--- src/rtl/scan_digit_if.sv ---
// Digit-buffer bus: PS/2 byte strobe and clear in, digit buffer status out.
// The master drives scan bytes and clear; the slave is the buffer.
interface scan_digit_if #(
  parameter int DIGITS = 4
);
  logic [7:0]          scan_code_in;
  logic                scan_valid_in;
  logic                clear_in;
  logic [4*DIGITS-1:0] digits_out;
  logic [3:0]          count_out;
  logic                full_out;
  logic                digit_valid_out;
  logic                error_out;

  modport master (
    output scan_code_in, scan_valid_in, clear_in,
    input  digits_out, count_out, full_out, digit_valid_out, error_out
  );

  modport slave (
    input  scan_code_in, scan_valid_in, clear_in,
    output digits_out, count_out, full_out, digit_valid_out, error_out
  );
endinterface

--- src/rtl/scan_digit_buffer.sv ---
// PS/2 keypad digit buffer: decodes make codes into a shift buffer of nibbles,
// skips break/extended sequences, and supports backspace and clear.
//
// state   | meaning
// IDLE    | no prefix pending, next byte is a make code or a prefix
// BRK     | F0 seen, next byte is a key release and is dropped
// EXT     | E0 seen, next byte is an extended key (dropped) or F0
// EXT_BRK | E0 F0 seen, next byte is an extended release and is dropped
module scan_digit_buffer #(
  parameter int DIGITS   = 4,
  parameter int HEX_MODE = 0
) (
  input logic          clk,
  input logic          rst,
  scan_digit_if.slave  bus
);

  typedef enum logic [1:0] {IDLE, BRK, EXT, EXT_BRK} state_t;

  localparam logic [3:0] DIG_CNT = 4'(DIGITS);

  state_t              state, state_nxt;
  logic [4*DIGITS-1:0] digits, digits_nxt;
  logic [3:0]          count, count_nxt;
  logic                dv, dv_nxt;
  logic                err, err_nxt;
  logic                key_hit;
  logic [3:0]          key_val;

  always_comb begin
    key_hit = 1'b1;
    key_val = 4'h0;
    case (bus.scan_code_in)
      8'h45: key_val = 4'h0;
      8'h16: key_val = 4'h1;
      8'h1E: key_val = 4'h2;
      8'h26: key_val = 4'h3;
      8'h25: key_val = 4'h4;
      8'h2E: key_val = 4'h5;
      8'h36: key_val = 4'h6;
      8'h3D: key_val = 4'h7;
      8'h3E: key_val = 4'h8;
      8'h46: key_val = 4'h9;
      8'h1C: begin key_val = 4'hA; key_hit = (HEX_MODE != 0); end
      8'h32: begin key_val = 4'hB; key_hit = (HEX_MODE != 0); end
      8'h21: begin key_val = 4'hC; key_hit = (HEX_MODE != 0); end
      8'h23: begin key_val = 4'hD; key_hit = (HEX_MODE != 0); end
      8'h24: begin key_val = 4'hE; key_hit = (HEX_MODE != 0); end
      8'h2B: begin key_val = 4'hF; key_hit = (HEX_MODE != 0); end
      default: key_hit = 1'b0;
    endcase
  end

  always_comb begin
    state_nxt  = state;
    digits_nxt = digits;
    count_nxt  = count;
    dv_nxt     = 1'b0;
    err_nxt    = 1'b0;
    if (bus.clear_in) begin
      state_nxt  = IDLE;
      digits_nxt = '1;
      count_nxt  = 4'd0;
    end else if (bus.scan_valid_in) begin
      case (state)
        IDLE: begin
          if (bus.scan_code_in == 8'hF0) begin
            state_nxt = BRK;
          end else if (bus.scan_code_in == 8'hE0) begin
            state_nxt = EXT;
          end else if (bus.scan_code_in == 8'h00) begin
            state_nxt = IDLE;
          end else if (bus.scan_code_in == 8'h66) begin
            if (count != 4'd0) begin
              digits_nxt = digits >> 4;
              digits_nxt[4*DIGITS-1 -: 4] = 4'hF;
              count_nxt  = count - 4'd1;
            end
          end else if (key_hit) begin
            // Pushing into a full buffer drops the oldest (top) nibble.
            digits_nxt      = digits << 4;
            digits_nxt[3:0] = key_val;
            count_nxt       = (count == DIG_CNT) ? count : count + 4'd1;
            dv_nxt          = 1'b1;
          end else begin
            err_nxt = 1'b1;
          end
        end
        EXT:     state_nxt = (bus.scan_code_in == 8'hF0) ? EXT_BRK : IDLE;
        default: state_nxt = IDLE;
      endcase
    end
  end

  always_ff @(posedge clk) begin
    if (rst) begin
      state  <= IDLE;
      digits <= '1;
      count  <= 4'd0;
      dv     <= 1'b0;
      err    <= 1'b0;
    end else begin
      state  <= state_nxt;
      digits <= digits_nxt;
      count  <= count_nxt;
      dv     <= dv_nxt;
      err    <= err_nxt;
    end
  end

  assign bus.digits_out      = digits;
  assign bus.count_out       = count;
  assign bus.full_out        = (count == DIG_CNT);
  assign bus.digit_valid_out = dv;
  assign bus.error_out       = err;

endmodule

--- src/flat_wrapper.sv ---
// flat-port wrapper written by rule: the top's interface ports become plain ports
module scan_digit_buffer_flat 
#(
  parameter int DIGITS   = 4,
  parameter int HEX_MODE = 0
)
  (clk, rst, bus_scan_code_in, bus_scan_valid_in, bus_clear_in, bus_digits_out, bus_count_out, bus_full_out, bus_digit_valid_out, bus_error_out);
  scan_digit_if #(.DIGITS(DIGITS)) bus_i ();
  input logic clk;
  input logic rst;
  input wire logic [$bits(bus_i.scan_code_in)-1:0] bus_scan_code_in;
  input wire logic [$bits(bus_i.scan_valid_in)-1:0] bus_scan_valid_in;
  input wire logic [$bits(bus_i.clear_in)-1:0] bus_clear_in;
  output wire logic [$bits(bus_i.digits_out)-1:0] bus_digits_out;
  output wire logic [$bits(bus_i.count_out)-1:0] bus_count_out;
  output wire logic [$bits(bus_i.full_out)-1:0] bus_full_out;
  output wire logic [$bits(bus_i.digit_valid_out)-1:0] bus_digit_valid_out;
  output wire logic [$bits(bus_i.error_out)-1:0] bus_error_out;
  assign bus_i.scan_code_in = bus_scan_code_in;
  assign bus_i.scan_valid_in = bus_scan_valid_in;
  assign bus_i.clear_in = bus_clear_in;
  assign bus_digits_out = bus_i.digits_out;
  assign bus_count_out = bus_i.count_out;
  assign bus_full_out = bus_i.full_out;
  assign bus_digit_valid_out = bus_i.digit_valid_out;
  assign bus_error_out = bus_i.error_out;
  scan_digit_buffer #(.DIGITS(DIGITS), .HEX_MODE(HEX_MODE)) u_core (.clk(clk), .rst(rst), .bus(bus_i));
endmodule
--- config.mk ---
export PLATFORM = asap7
export DESIGN_NAME = scan_digit_buffer_flat
export DESIGN_NICKNAME = d
export VERILOG_FILES = /design/src/rtl/scan_digit_if.sv /design/src/rtl/scan_digit_buffer.sv /design/src/flat_wrapper.sv
export SDC_FILE = /design/constraint.sdc
export NUM_CORES = 1
export LEC_CHECK = 0
export BUFFER_PORTS_ARGS = -buffer_cell BUFx2_ASAP7_75t_R
export CORE_MARGIN = 2
export CORE_UTILIZATION = 50
export CORNER = TC
export CTS_CLUSTER_SIZE = 20
export DETAILED_ROUTE_END_ITERATION = 8
export PLACE_DENSITY = 0.74
export SLEW_MARGIN = 30
export SYNTH_ARGS = -nofsm -noshare
export SYNTH_HDL_FRONTEND = slang
export SYNTH_SLANG_ARGS = --single-unit
export TNS_END_PERCENT = 100
--- constraint.sdc ---
# times in ps, capacitances in fF
create_clock -name clk -period 790 [get_ports clk]
set_clock_uncertainty 15 [all_clocks]
set_input_delay 79 -clock clk [delete_from_list [all_inputs] [get_ports clk]]
set_output_delay 79 -clock clk [all_outputs]
set_load 1 [all_outputs]
# --- Word level (Yosys, flattened, before mapping) ---
# Index checks and enable logic that the tools add are counted.
op_classes:
  addsub: 2
  mul: 0
  n_div: 0
  order_cmp: 0
  n_eq_ne: 24
  n_shift: 0
  muxes: 16
  bitwise_logic: 5
  n_reduce_logical: 10
ops:
  columns: ["cell", "count"]
  rows:
  - ["$eq 8x6->1 const B", 11]
  - ["$pmux 4 s15", 1]
  - ["$mux 16", 3]
  - ["$eq 8x5->1 const B", 3]
  - ["$eq 8x7->1 const B", 3]
  - ["$eq 8x8->1 const B", 2]
  - ["$mux 4", 4]
  - ["$reduce_or 10->1", 1]
  - ["$logic_not 8->1", 1]
  - ["$mux 2", 4]
  - ["$reduce_and 8->1", 1]
  - ["$reduce_or 8->1", 1]
  - ["$reduce_and 7->1", 1]
  - ["$not 1->1", 5]
  - ["$add 4x1->4 const B", 1]
  - ["$eq 4x3->1 const B", 1]
  - ["$ne 4x1->1 const B", 1]
  - ["$pmux 2 s2", 1]
  - ["$reduce_bool 4->1", 1]
  - ["$sub 4x1->4 const B", 1]
  - ["$mux 1", 3]
  - ["$eq 2x2->1 const B", 1]
  - ["$logic_not 2->1", 1]
  - ["$ne 2x1->1 const B", 1]
  - ["other kinds (4)", 4]
totals:
  regBits: 24
  latchBits: 0
  mem_bits_rw: 0
  mem_bits_ro: 0
  input_bits: 12
  elab_cells: 62
  memories: 0

# --- Logic depth before layout (Yosys ltp) ---
# Gate-level depths: netlist of the first run.
depth:
  depth_word: 5
  mapped_depth: 10
  depth_no_buf: 8

# --- Least setup slack after synthesis of the first run ---
# OpenSTA, ideal clock, no wires.
synth_timing:
  kind: "input -> register"
  from: "input bus_scan_code_in[5]"
  to: "register u_core.count[0] (netlist: u_core.bus.count_out[0])"
  setup_ps: 18.8
  arrival_ps: 319.3
  t_required_ps: 756.2
  slack_ps: 436.9
  path_stages: 9
  path_cell_list: "BUFx6f > INVx1 > AND3x2 > AO33x2 > OR4x1 > OA21x2 > BUFx2 > XNOR2x2 > AND2x2"
synth_between:
  elab_chain_len: 5
  elab_cells_between_ends: 24
  classes_between: "eq/ne: 15; mux: 2; bitwise: 3; reduce/logical: 4"
synth_lines:
  columns: ["item", "line", "text"]
  rows:
  - ["start: declaration", "flat_wrapper.sv:11", "input wire logic [$bits(bus_i.scan_code_in)-1:0] bus_scan_code_in;"]
  - ["$eq 8x7->1, or another cell as far along", "scan_digit_buffer.sv:33", "case (bus.scan_code_in)"]
  - ["$reduce_or 10->1 (no source line)", null, null]
  - ["$mux 1", "scan_digit_buffer.sv:33", null]
  - ["$reduce_bool 2->1 (no source line)", null, null]
  - ["$reduce_and 8->1 (no source line)", null, null]
  - ["end signal: assignment", "scan_digit_buffer.sv:105", "count <= count_nxt;"]
  - ["end: declaration", "scan_digit_buffer.sv:24", "logic [3:0] count, count_nxt;"]
# Several ways; a longest one is shown, not always the timed one.
# A chain may end at the register's enable or synchronous reset.

# --- Worst setup path after layout of the first run ---
layout_timing:
  from: "input bus_scan_code_in[4]"
  to: "register u_core.digits[3] (netlist: u_core.bus.digits_out[3])"
layout_between:
  elab_chain_len: 5
  elab_cells_between_ends: 31
  classes_between: "eq/ne: 20; mux: 4; bitwise: 3; reduce/logical: 4"
layout_lines:
  columns: ["item", "line", "text"]
  rows:
  - ["$eq 8x7->1, or another cell as far along", "scan_digit_buffer.sv:33", null]
  - ["$reduce_or 10->1 (no source line)", null, null]
  - ["$mux 1", "scan_digit_buffer.sv:33", null]
  - ["$reduce_bool 2->1 (no source line)", null, null]
  - ["$reduce_and 7->1 (no source line)", null, null]
  - ["end signal: assignment", "scan_digit_buffer.sv:104", "digits <= digits_nxt;"]
  - ["end: declaration", "scan_digit_buffer.sv:23", "logic [4*DIGITS-1:0] digits, digits_nxt;"]
# Several ways; a longest one is shown, not always the timed one. The select of a mux whose other input is x is not followed.

==> impl_results.md, run 1 <==
- Mapped cell area: 23.87 um^2
- Max Freq: 2355 MHz
- Number of hold buffers added after CTS: 0
- Critical path fanouts, max: 21
- Clock tree sinks: 24
- Cells traversed along the worst timing path: BUFx2 > INVx1 > AND4x1 > NAND2x1 > INVx1 > OR2x2 > OAI21x1 > OR4x1 > OA21x2
- Length of routed M4 wiring: 42 um
- Starting density of the core: 0.5413
- Top post-synthesis cells by area: DFFHQNx1 29%, AO21x1 7.7%, INVx1 6.6%
- Combinational family with the most area after synthesis: simple AND/OR/NAND/NOR gates
- Seq/Total Area, Yosys: 0.2932
- Depth of the CTS H-tree: 1
- Root Buffer Master: BUFx2
- Slew at the pin closest to its max-slew limit: 150.5 ps
- Number of placement rows: 24
- Synthesized area per cell: 0.1115 um^2
- Number of buffers on the longest clock path: 2
- # fillers: 268
- Yosys cell types: 31
- Cell count after synthesis: 214
- Part of the cycle the worst path needs: 0.5374
- Gp weighted congestion: 0.5357
- Count of vias placed by the detailed router: 1946
- Number of I/O pins: 35
- Cell type of the slowest stage on the worst timing path: INVx1
- M3 Wirelength: 228 um
- Drt via density: 6.757
- Initial DRT Pass Iterations: 2
- Via count of the first global-routing pass: 1782
- Seq. cell area: 6.998 um^2
- Post-synthesis share of cell area spent on xor and xnor gates: 0.01344
- Area fraction in compound gates after synthesis: 0.2657
- Cell accounting for the most synthesized area: DFFHQNx1
- Power per unit of standard cell area: 2267 nW/um^2
- Share of synthesized cell area in full adder, half adder and majority cells: 0.008552
- Violation count after the first detailed-routing iteration: 69
- Final hold viol count: 0
- Post-CTS clock slew at the launch and capture registers of the worst setup and hold paths: 41 ps
- Total overflow reported by the global router: 0
- Static leakage: 0.02657 uW
- Post-detailed-route count of antenna-violating nets: 0
- Synth cell count leaders: 36 x INVx1, 24 x DFFHQNx1, 21 x AO21x1, 17 x OR3x1, 14 x AND2x2
- M2 Wirelength: 194 um
- Sum of internal, switching and leakage power: 61.08 uW
- CP Data Arrival Time: 459 ps
- Gr usage total: 0.04911
- Most repeated cell in the gate-level netlist after synthesis: INVx1
- Post-synthesis to final-layout area growth: 12.89%
- Footprint of the multi-input gates: 14.08 um^2
- Number of remaining DRC errors: 0
- Post-detailed-routing wire length: 485 um
- Async set-or-reset flop fraction in the synthesized netlist: 0
- Width of the die: 10.91 um
- Num CTS Buffers: 3
- Delay contributed by the slowest stage of the critical path: 63 ps
- Area share of the leading cell type in the synthesized netlist: 0.2932
- Status: complete, no violations
- Crit. End Element: flip-flop
- Number of post-CTS setup repair buffers: 0
- Share of final-layout standard cells stronger than drive strength 1: 0.3625
- NumNets Final: 254
- Post-detailed-placement half-perimeter wirelength: 385.3 um
- Slew Limit Fails: 0
- Diode insertion count for antenna repair: 0
- Number of storage elements in the synthesis netlist: 24
- Startpoint types: input pin
- Worst supply voltage drop on vdd: 0.6234 mV
- Maximum number of pins on one net before global-route repair: 22
- Predominant post-synthesis flop cell: DFFHQNx1
- Most used cell along the critical path: INVx1
- Routed wire length per instance: 1.684 um
- Path type of the worst min-delay path: in -> reg
- Crit path time final: 424.6 ps
- Clock network latency to the later pin of the worst-skew pair: 50 ps
- Area of the core region: 44.09 um^2
- Total negative slack for setup checks: 0 ps
- Net count after synthesis: 227
- Setup repair after global routing missed its margin: false
- Wire length of the first global-routing pass: 797 um
- Vert. Die Dim: 10.91 um
- Total of max-cap violations: 0
- Yosys Warn Count: 1
- Die ar.: 119.0 um^2
- Count of endpoints failing setup in the final report: 0
- Required time at the endpoint of the critical path: 824 ps
- Clock tree from TritonCTS: built
- Max-Slew Margin vs Limit: 0.5298
- Port Buf Inserts: 34
- Resized Gates After CTS: 0
- Crit Path Class: in -> reg
- Simple-gate area share of the yosys netlist: 0.3024
sequential cells by signal (all words and copies together) (netlist names):
register                    cells
u_core.bus.count_out            4
u_core.bus.digit_valid_out      1
u_core.bus.digits_out          16
u_core.bus.error_out            1
u_core.state                    2
cell type report:
cell class,count,area share
clock inverter,1,0.002706
sequential,24,0.2597
timing repair buffer,34,0.09199
tap,48,0.05195
clock buffer,3,0.008117
multi-input combinational,140,0.5227
inverter,38,0.06277
worst paths after layout:
check / end / depth (start not counted) / startpoint / slack [ps]
setup reg to reg: u_core.bus.digits_out[8] / 6 / u_core.bus.count_out[2] / 499
hold reg to reg: u_core.bus.digits_out[14] / 2 / u_core.bus.digits_out[14] / 55
setup / recovery: u_core.bus.digits_out[3] / 9 / bus_scan_code_in[4] / 365
hold / removal: u_core.state[0] / 3 / bus_scan_valid_in / 41
routing by layer:
metal / GRT usage / share of wire / vias up
M7: 0 / 0 / -
M6: 0 / 0 / 0
M5: 0.01773 / 0.039 / 0
M4: 0.01295 / 0.087 / 21
M3: 0.09598 / 0.47 / 125
M2: 0.1105 / 0.40 / 1009
M1: - / - / 791
cell families after synthesis:
logic type | after synthesis
fa+ha+maj | 1
xor+xnor | 2
flops | 24
compound gates | 58
simple gates | 79
buf+inv | 50
critical path: cells and delay by family:
kind                   cells  cell delay [ps]
AOI/OAI and AO/OA          2               71
buffers and inverters      3              102
and+or+nand+nor            4              200
report_power, final:
group	switching (uW)	internal (uW)
Combinational	5.42	3.94
Clock	11.2	4.50
Sequential	0.121	35.9
cells in the final DEF, fill, tap and decap left out, types with 4 or more instances in the layout:
| cell type | count |
|---|---|
| OA21x2 | 11 |
| AO21x1 | 21 |
| AO32x1 | 4 |
| AND2x2 | 14 |
| DFFHQNx1 | 24 |
| OR4x1 | 4 |
| NOR2x1 | 4 |
| BUFx2 | 37 |
| INVx1 | 36 |
| AND4x1 | 7 |
| OA211x2 | 10 |
| NAND2x1 | 12 |
| OR3x1 | 17 |
| AND3x1 | 13 |
per-stage QoR:
stage               utilization  worst slack [ps]  hold slack (ps)  instances  cell area, um^2
finish                   0.6111             365.4            41.46        288            26.94
global route             0.6111             349.9            41.59        288            26.94
CTS                      0.6111             367.3            41.34        288            26.94
detailed placement       0.6045             311.1            55.85        284            26.65
global placement         0.6045             316.5            55.28        284            26.65
floorplan                     -             436.9            53.70        214            23.87
(Power assumes the default switching activity.)
==> inputs of run 2 (changes only) <==
--- a/config.mk
+++ b/config.mk
@@ -11,7 +11,7 @@
 export CORNER = TC
 export CTS_CLUSTER_SIZE = 20
 export DETAILED_ROUTE_END_ITERATION = 8
-export PLACE_DENSITY = 0.74
+export PLACE_DENSITY = 0.77
 export SLEW_MARGIN = 30
 export SYNTH_ARGS = -nofsm -noshare
 export SYNTH_HDL_FRONTEND = slang
==> constraint.sdc (replaced) <==
# times in ps, capacitances in fF
create_clock -name clk -period 370 [get_ports clk]
set_clock_uncertainty 15 [all_clocks]
set_input_delay 37 -clock clk [delete_from_list [all_inputs] [get_ports clk]]
set_output_delay 37 -clock clk [all_outputs]
set_load 1 [all_outputs]
==> run 2 against run 1 <==
Critical path depth is the same. Non-clock buffer count up 6. Die area unchanged. Hold slack worse by 26 ps. Cell count increased by 2.1%. Core utilization grew 1.3 points. Design area is 2.1% higher. Sequential cell count is the same. Register-to-register slack lost 410 ps. Worst setup slack got worse by 280 ps. Global-route usage is 0.051 points higher. Via count up 2.8%.
==> impl_results.md, run 2 (same netlist as run 1, synthesis figures left out) <==
- Gr usage total: 0.04962
- CP Data Arrival Time: 305 ps
- Share of total power in combinational logic: 0.154
- Resized Gates After CTS: 0
- Wire length of the first global-routing pass: 806 um
- Post-detailed-routing wire length: 494 um
- Delay contributed by the slowest stage of the critical path: 53 ps
- Slew Limit Fails: 0
- Most frequent standard cell in the layout excluding fill and tap cells: BUFx2
- M2 Wirelength: 186 um
- Clock Power Share: 0.273
- Number of I/O pins: 35
- Maximum number of pins on one net before global-route repair: 22
- Power per unit of standard cell area: 4879 nW/um^2
- Minimum hold slack: 15.16 ps
- Final design area excluding fillers: 27.50 um^2
- Seq. cell area: 6.998 um^2
- Crit path buf inv count: 2
- Critical path fanouts, max: 21
- Post-Layout Cell Count: 294
- Final cell utilization of the core: 0.6237
- Clock network latency to the later pin of the worst-skew pair: 49 ps
- Post-CTS clock slew at the launch and capture registers of the worst setup and hold paths: 40 ps
- Post-detailed-placement half-perimeter wirelength: 389.8 um
- Max Freq: 3538 MHz
- CP delay by family, top: simple AND/OR/NAND/NOR gates
- Max FFs per register: 16
- Number of remaining DRC errors: 0
- Cells traversed along the worst timing path: BUFx2 > NOR2x2 > AND3x2 > OA211x2 > OR4x1 > OAI21x1 > BUFx3 > AND2x2 > OR3x1
- Crit. End Element: flip-flop
- Width of the die: 10.91 um
- Path type of the worst min-delay path: in -> reg
- Final hold viol count: 0
- Startpoint types: input pin
- Leading cell types in the layout, fill and taps excluded: 38 x BUFx2, 36 x INVx1, 24 x DFFHQNx1
- Placed Instances: 289
- M3 Wirelength: 246 um
- Max-Slew Margin vs Limit: 0.7545
- Count of vias placed by the detailed router: 2000
- Port Buf Inserts: 34
- Setup repair after global routing missed its margin: false
- Clock tree sinks: 24
- Drt via density: 6.803
- Share of final-layout standard cells stronger than drive strength 1: 0.3780
- Number of post-CTS setup repair buffers: 0
- Diode insertion count for antenna repair: 0
- Worst supply voltage drop on vdd: 1.453 mV
- Internal power of the cells: 98.74 uW
- Required time at the endpoint of the critical path: 393 ps
- Switching power summed over all nets: 35.38 uW
- Static leakage: 0.02766 uW
- Length of routed M4 wiring: 47 um
- Total of max-cap violations: 0
- Initial DRT Pass Iterations: 3
- Slew at the pin closest to its max-slew limit: 78.56 ps
- Crit path time final: 282.6 ps
- Starting density of the core: 0.5413
- Count of endpoints failing setup in the final report: 0
- NumNets Final: 260
- # fillers: 259
- Clock tree from TritonCTS: built
- Status: complete, no violations
- Routed wire length per instance: 1.680 um
- Depth of the CTS H-tree: 1
- Area of the core region: 44.09 um^2
- Cell type of the slowest stage on the worst timing path: OR4x1
- Total overflow reported by the global router: 0
- Violation count after the first detailed-routing iteration: 33
- Area after detailed placement: 27.09 um^2
- Root Buffer Master: BUFx2
- Part of the cycle the worst path needs: 0.7638
- Gp weighted congestion: 0.5157
- Num CTS Buffers: 3
- Number of placement rows: 24
- Switching power as a share of total power: 0.2638
- Post-synthesis to final-layout area growth: 15.21%
- Vert. Die Dim: 10.91 um
- Footprint of the multi-input gates: 14.08 um^2
- Via count of the first global-routing pass: 1796
- Sequential share of power: 0.573
- Number of buffers on the longest clock path: 2
- Number of hold buffers added after CTS: 0
- Crit Path Class: in -> reg
- Die ar.: 119.0 um^2
- Total negative slack for setup checks: 0 ps
- Post-detailed-route count of antenna-violating nets: 0
## run 2: cell types whose count changed in the layout (fill, tap and decap cells not counted)
cell    before  now
BUFx3        0    5
BUFx2       37   38
BUFx4f       0    1
INVx3        1    0
## run 2: stage by stage
| stage | power [uW] | worst slack (ps) |
|---|---|---|
| 4_1_cts | 134.2 | 91.00 |
| 3_3_place_gp | 100.7 | 37.09 |
| 6_report | 134.2 | 87.39 |
| 5_1_grt | 137.5 | 82.12 |
| 2_1_floorplan | 95.99 | 58.87 |
| 3_5_place_dp | 100.8 | 32.37 |
## run 2: final timing paths
path,endpoint,slack (ps),cells past startpoint,startpoint
worst max-delay path,u_core.bus.digits_out[6],87,9,bus_scan_code_in[6]
worst min-delay path,u_core.state[1],15,3,bus_scan_code_in[5]
worst max register to register,u_core.bus.digits_out[7],90,7,u_core.bus.count_out[2]
worst min register to register,u_core.bus.digits_out[12],54,2,u_core.bus.digits_out[12]
## run 2: power groups by stage
stage	Combinational (uW)	Clock (uW)	Sequential, uW
2_1_floorplan	15.7	0	80.3
3_3_place_gp	20.3	0	80.4
3_5_place_dp	20.4	0	80.4
4_1_cts	20.4	36.9	76.8
5_1_grt	21.6	39.1	76.9
6_report	20.7	36.6	76.8
## run 2: routing by layer
metal	GRT usage	vias up	share of wire
M1	-	803	-
M2	0.1104	1046	0.38
M3	0.09952	131	0.50
M4	0.01262	20	0.095
M5	0.01637	0	0.024
M6	0	0	0
M7	0	-	0
## run 2: layout make-up
cell class / count / share of cell area
tap: 48 / 0.05090
inverter: 38 / 0.06151
timing repair buffer: 40 / 0.1087
multi-input combinational: 140 / 0.5122
sequential: 24 / 0.2545
clock buffer: 4 / 0.01220
## run 2: worst reg2reg max path: stages (launching register included)
cell and delay (ps):
DFFHQNx1 78, AND4x1 40, INVx1 11, OA31x2 28, OAI21x1 10, BUFx3 40
AND2x2 33, OR3x1 16
==> inputs of run 3 (changes only) <==
--- a/config.mk
+++ b/config.mk
@@ -5,13 +5,14 @@
 export SDC_FILE = /design/constraint.sdc
 export NUM_CORES = 1
 export LEC_CHECK = 0
+export ABC_AREA = 1
 export BUFFER_PORTS_ARGS = -buffer_cell BUFx2_ASAP7_75t_R
 export CORE_MARGIN = 2
 export CORE_UTILIZATION = 50
 export CORNER = TC
 export CTS_CLUSTER_SIZE = 20
 export DETAILED_ROUTE_END_ITERATION = 8
-export PLACE_DENSITY = 0.77
+export PLACE_DENSITY = 0.73
 export SLEW_MARGIN = 30
 export SYNTH_ARGS = -nofsm -noshare
 export SYNTH_HDL_FRONTEND = slang
==> constraint.sdc (replaced) <==
# times in ps, capacitances in fF
create_clock -name clk -period 290 [get_ports clk]
set_clock_uncertainty 15 [all_clocks]
set_input_delay 29 -clock clk [delete_from_list [all_inputs] [get_ports clk]]
set_output_delay 29 -clock clk [all_outputs]
set_load 1 [all_outputs]
==> run 3 against run 2 <==
Synthesized cell count up 22%. Total power grew 35%. Via count up 8.9%. Register-to-register slack worse by 62 ps. Clock-buffer cell count shrank 1. Global-route usage rose by 0.29 points. Routed wire length increased by 12%. Sequential share of layout area fell by 6.4 points.
==> impl_results.md, run 3 <==
- Status: complete, no violations
- Length of routed M4 wiring: 29 um
- Sequential share of power: 0.542
- Internal power of the cells: 125.9 uW
- Die ar.: 135.7 um^2
- Share of final-layout standard cells stronger than drive strength 1: 0.3595
- Maximum number of pins on one net before global-route repair: 22
- Via count of the first global-routing pass: 2155
- Crit. End Element: flip-flop
- Power per unit of standard cell area: 4935 nW/um^2
- Area of the core region: 55.11 um^2
- Leading cell types in the layout, fill and taps excluded: 45 x NAND2x1, 39 x BUFx2, 37 x INVx1
- Number of post-CTS setup repair buffers: 0
- Startpoint types: flip-flop
- Minimum hold slack: 4.336 ps
- Num CTS Buffers: 3
- Post-detailed-placement half-perimeter wirelength: 477.4 um
- Critical path fanouts, max: 8
- Area after detailed placement: 36.39 um^2
- Minimum setup slack in the final design: 27.56 ps
- Post-detailed-routing wire length: 553 um
- Wire length of the first global-routing pass: 962 um
- M2 Wirelength: 236 um
- Total of max-cap violations: 0
- Yosys Warn Count: 1
- Gp weighted congestion: 0.5501
- Post-synthesis to final-layout area growth: 25.68%
- Switching power summed over all nets: 55.42 uW
- Gr usage total: 0.05248
- Starting density of the core: 0.5307
- Switching power as a share of total power: 0.3056
- Depth of the CTS H-tree: 1
- Total negative slack for setup checks: 0 ps
- Slew Limit Fails: 0
- Synth cell count leaders: 48 x NAND2x1, 37 x INVx1, 30 x NOR2x1, 27 x AOI21x1, 24 x DFFHQNx1
- Number of placement rows: 27
- Part of the cycle the worst path needs: 0.9050
- Share of synthesized cell area in full adder, half adder and majority cells: 0.006979
- Most frequent standard cell in the layout excluding fill and tap cells: NAND2x1
- Number of remaining DRC errors: 0
- NumNets Final: 346
- Sum of internal, switching and leakage power: 181.4 uW
- CP Data Arrival Time: 285 ps
- Clock tree sinks: 24
- Net count after synthesis: 275
- Setup repair after global routing missed its margin: false
- Number of buffers on the longest clock path: 2
- Simple-gate area share of the yosys netlist: 0.4088
- Diode insertion count for antenna repair: 0
- Yosys cell types: 26
- Post-CTS clock slew at the launch and capture registers of the worst setup and hold paths: 40 ps
- Count of vias placed by the detailed router: 2177
- Max Freq: 3810 MHz
- Final design area excluding fillers: 36.76 um^2
- M3 Wirelength: 272 um
- Max FFs per register: 16
- Number of storage elements in the synthesis netlist: 24
- Width of the die: 11.65 um
- Clock Power Share: 0.221
- Number of I/O pins: 35
- Total overflow reported by the global router: 0
- Worst supply voltage drop on vdd: 1.664 mV
- Mapped cell area: 29.25 um^2
- Post-detailed-route count of antenna-violating nets: 0
- Initial DRT Pass Iterations: 3
- Cell accounting for the most synthesized area: DFFHQNx1
- Crit path time final: 262.4 ps
- Slew at the pin closest to its max-slew limit: 92.26 ps
- Static leakage: 0.03724 uW
- Port Buf Inserts: 34
- Seq/Total Area, Yosys: 0.2393
- Cell count after synthesis: 262
- Path type of the worst min-delay path: in -> reg
- Share of total power in combinational logic: 0.237
- Vert. Die Dim: 11.65 um
- Post-synthesis share of cell area spent on xor and xnor gates: 0.02742
- Most repeated cell in the gate-level netlist after synthesis: NAND2x1
- Crit Path Class: reg -> reg
- Final hold viol count: 0
- Setup slack after placement: -13.14 ps
- Async set-or-reset flop fraction in the synthesized netlist: 0
- Required time at the endpoint of the critical path: 312 ps
- Predominant post-synthesis flop cell: DFFHQNx1
- Routed wire length per instance: 1.436 um
- Drt via density: 5.655
- Area fraction in compound gates after synthesis: 0.2248
- Count of endpoints failing setup in the final report: 0
- Max-Slew Margin vs Limit: 0.7117
- Resized Gates After CTS: 0
- Root Buffer Master: BUFx2
- Combinational family with the most area after synthesis: simple AND/OR/NAND/NOR gates
- Clock tree from TritonCTS: built
- Top post-synthesis cells by area: DFFHQNx1 24%, NAND2x1 14%, AOI21x1 11%
- Area share of the leading cell type in the synthesized netlist: 0.2393
- Violation count after the first detailed-routing iteration: 34
- Clock network latency to the later pin of the worst-skew pair: 49 ps
- Synthesized area per cell: 0.1116 um^2
==> run 3: worst paths after layout <==
kind / from / endpoint / slack, ps / depth (start not counted)
hold reg to reg: u_core.bus.digits_out[3] / u_core.bus.digits_out[3] / 53 / 3
hold / removal: bus_clear_in / u_core.state[1] / 4 / 4
setup reg to reg: u_core.bus.count_out[0] / u_core.bus.digits_out[1] / 28 / 8
setup / recovery: u_core.bus.count_out[0] / u_core.bus.digits_out[1] / 28 / 8
==> run 3: logic make-up (layout without fill, tap and decap cells) <==
group | count (synthesis) | after routing
AOI/OAI and AO/OA | 62 | 62
xor gates and xnor gates | 5 | 5
adders and majority gates | 1 | 1
buffers and inverters | 51 | 120
DFF | 24 | 24
and+or+nand+nor | 119 | 119
==> run 3: area by class of cell <==
class	count	area (um^2)
Inverter	45	2.187
Multi-Input combinational cell	187	19.77
Fill cell	325	18.36
Timing Repair Buffer	72	6.007
Sequential cell	24	6.998
Tap cell	54	1.575
Clock buffer	3	0.2187
==> run 3: per-stage QoR <==
step / cells / util
finish: 385 / 0.6669
global route: 385 / 0.6669
CTS: 385 / 0.6669
detailed placement: 380 / 0.6603
global placement: 380 / 0.6603
floorplan: 262 / -
==> run 3: critical path, stage by stage (launching register included) <==
cell      delay, ps
DFFHQNx1         75
AND3x1           36
INVx1            17
OAI21x1          21
INVx1            14
OAI21x1          14
BUFx6f           27
AOI21x1          15
NAND2x2          14
==> run 3: what timing repair did <==
item | in CTS | in global routing
hold endpoints to repair | 1 | 0
hold buffers | 2 | 0
setup endpoints to repair | 0 | 0
==> run 3: power groups by stage <==
stage	Combinational (uW)	Clock (uW)	Sequential, uW
3_5_place_dp	42.8	0	103
3_3_place_gp	42.4	0	103
6_report	42.9	40.1	98.3
5_1_grt	45.3	43.6	98.4
4_1_cts	43.3	40.2	98.4
2_1_floorplan	26.9	0	103
==> run 3: per-layer routing <==
metal,global-route usage,share of wire,vias up
M1,-,-,956
M2,0.1236,0.43,1127
M3,0.1055,0.49,75
M4,0.009686,0.052,19
M5,0.01357,0.027,0
M6,0,0,0
M7,0,0,-
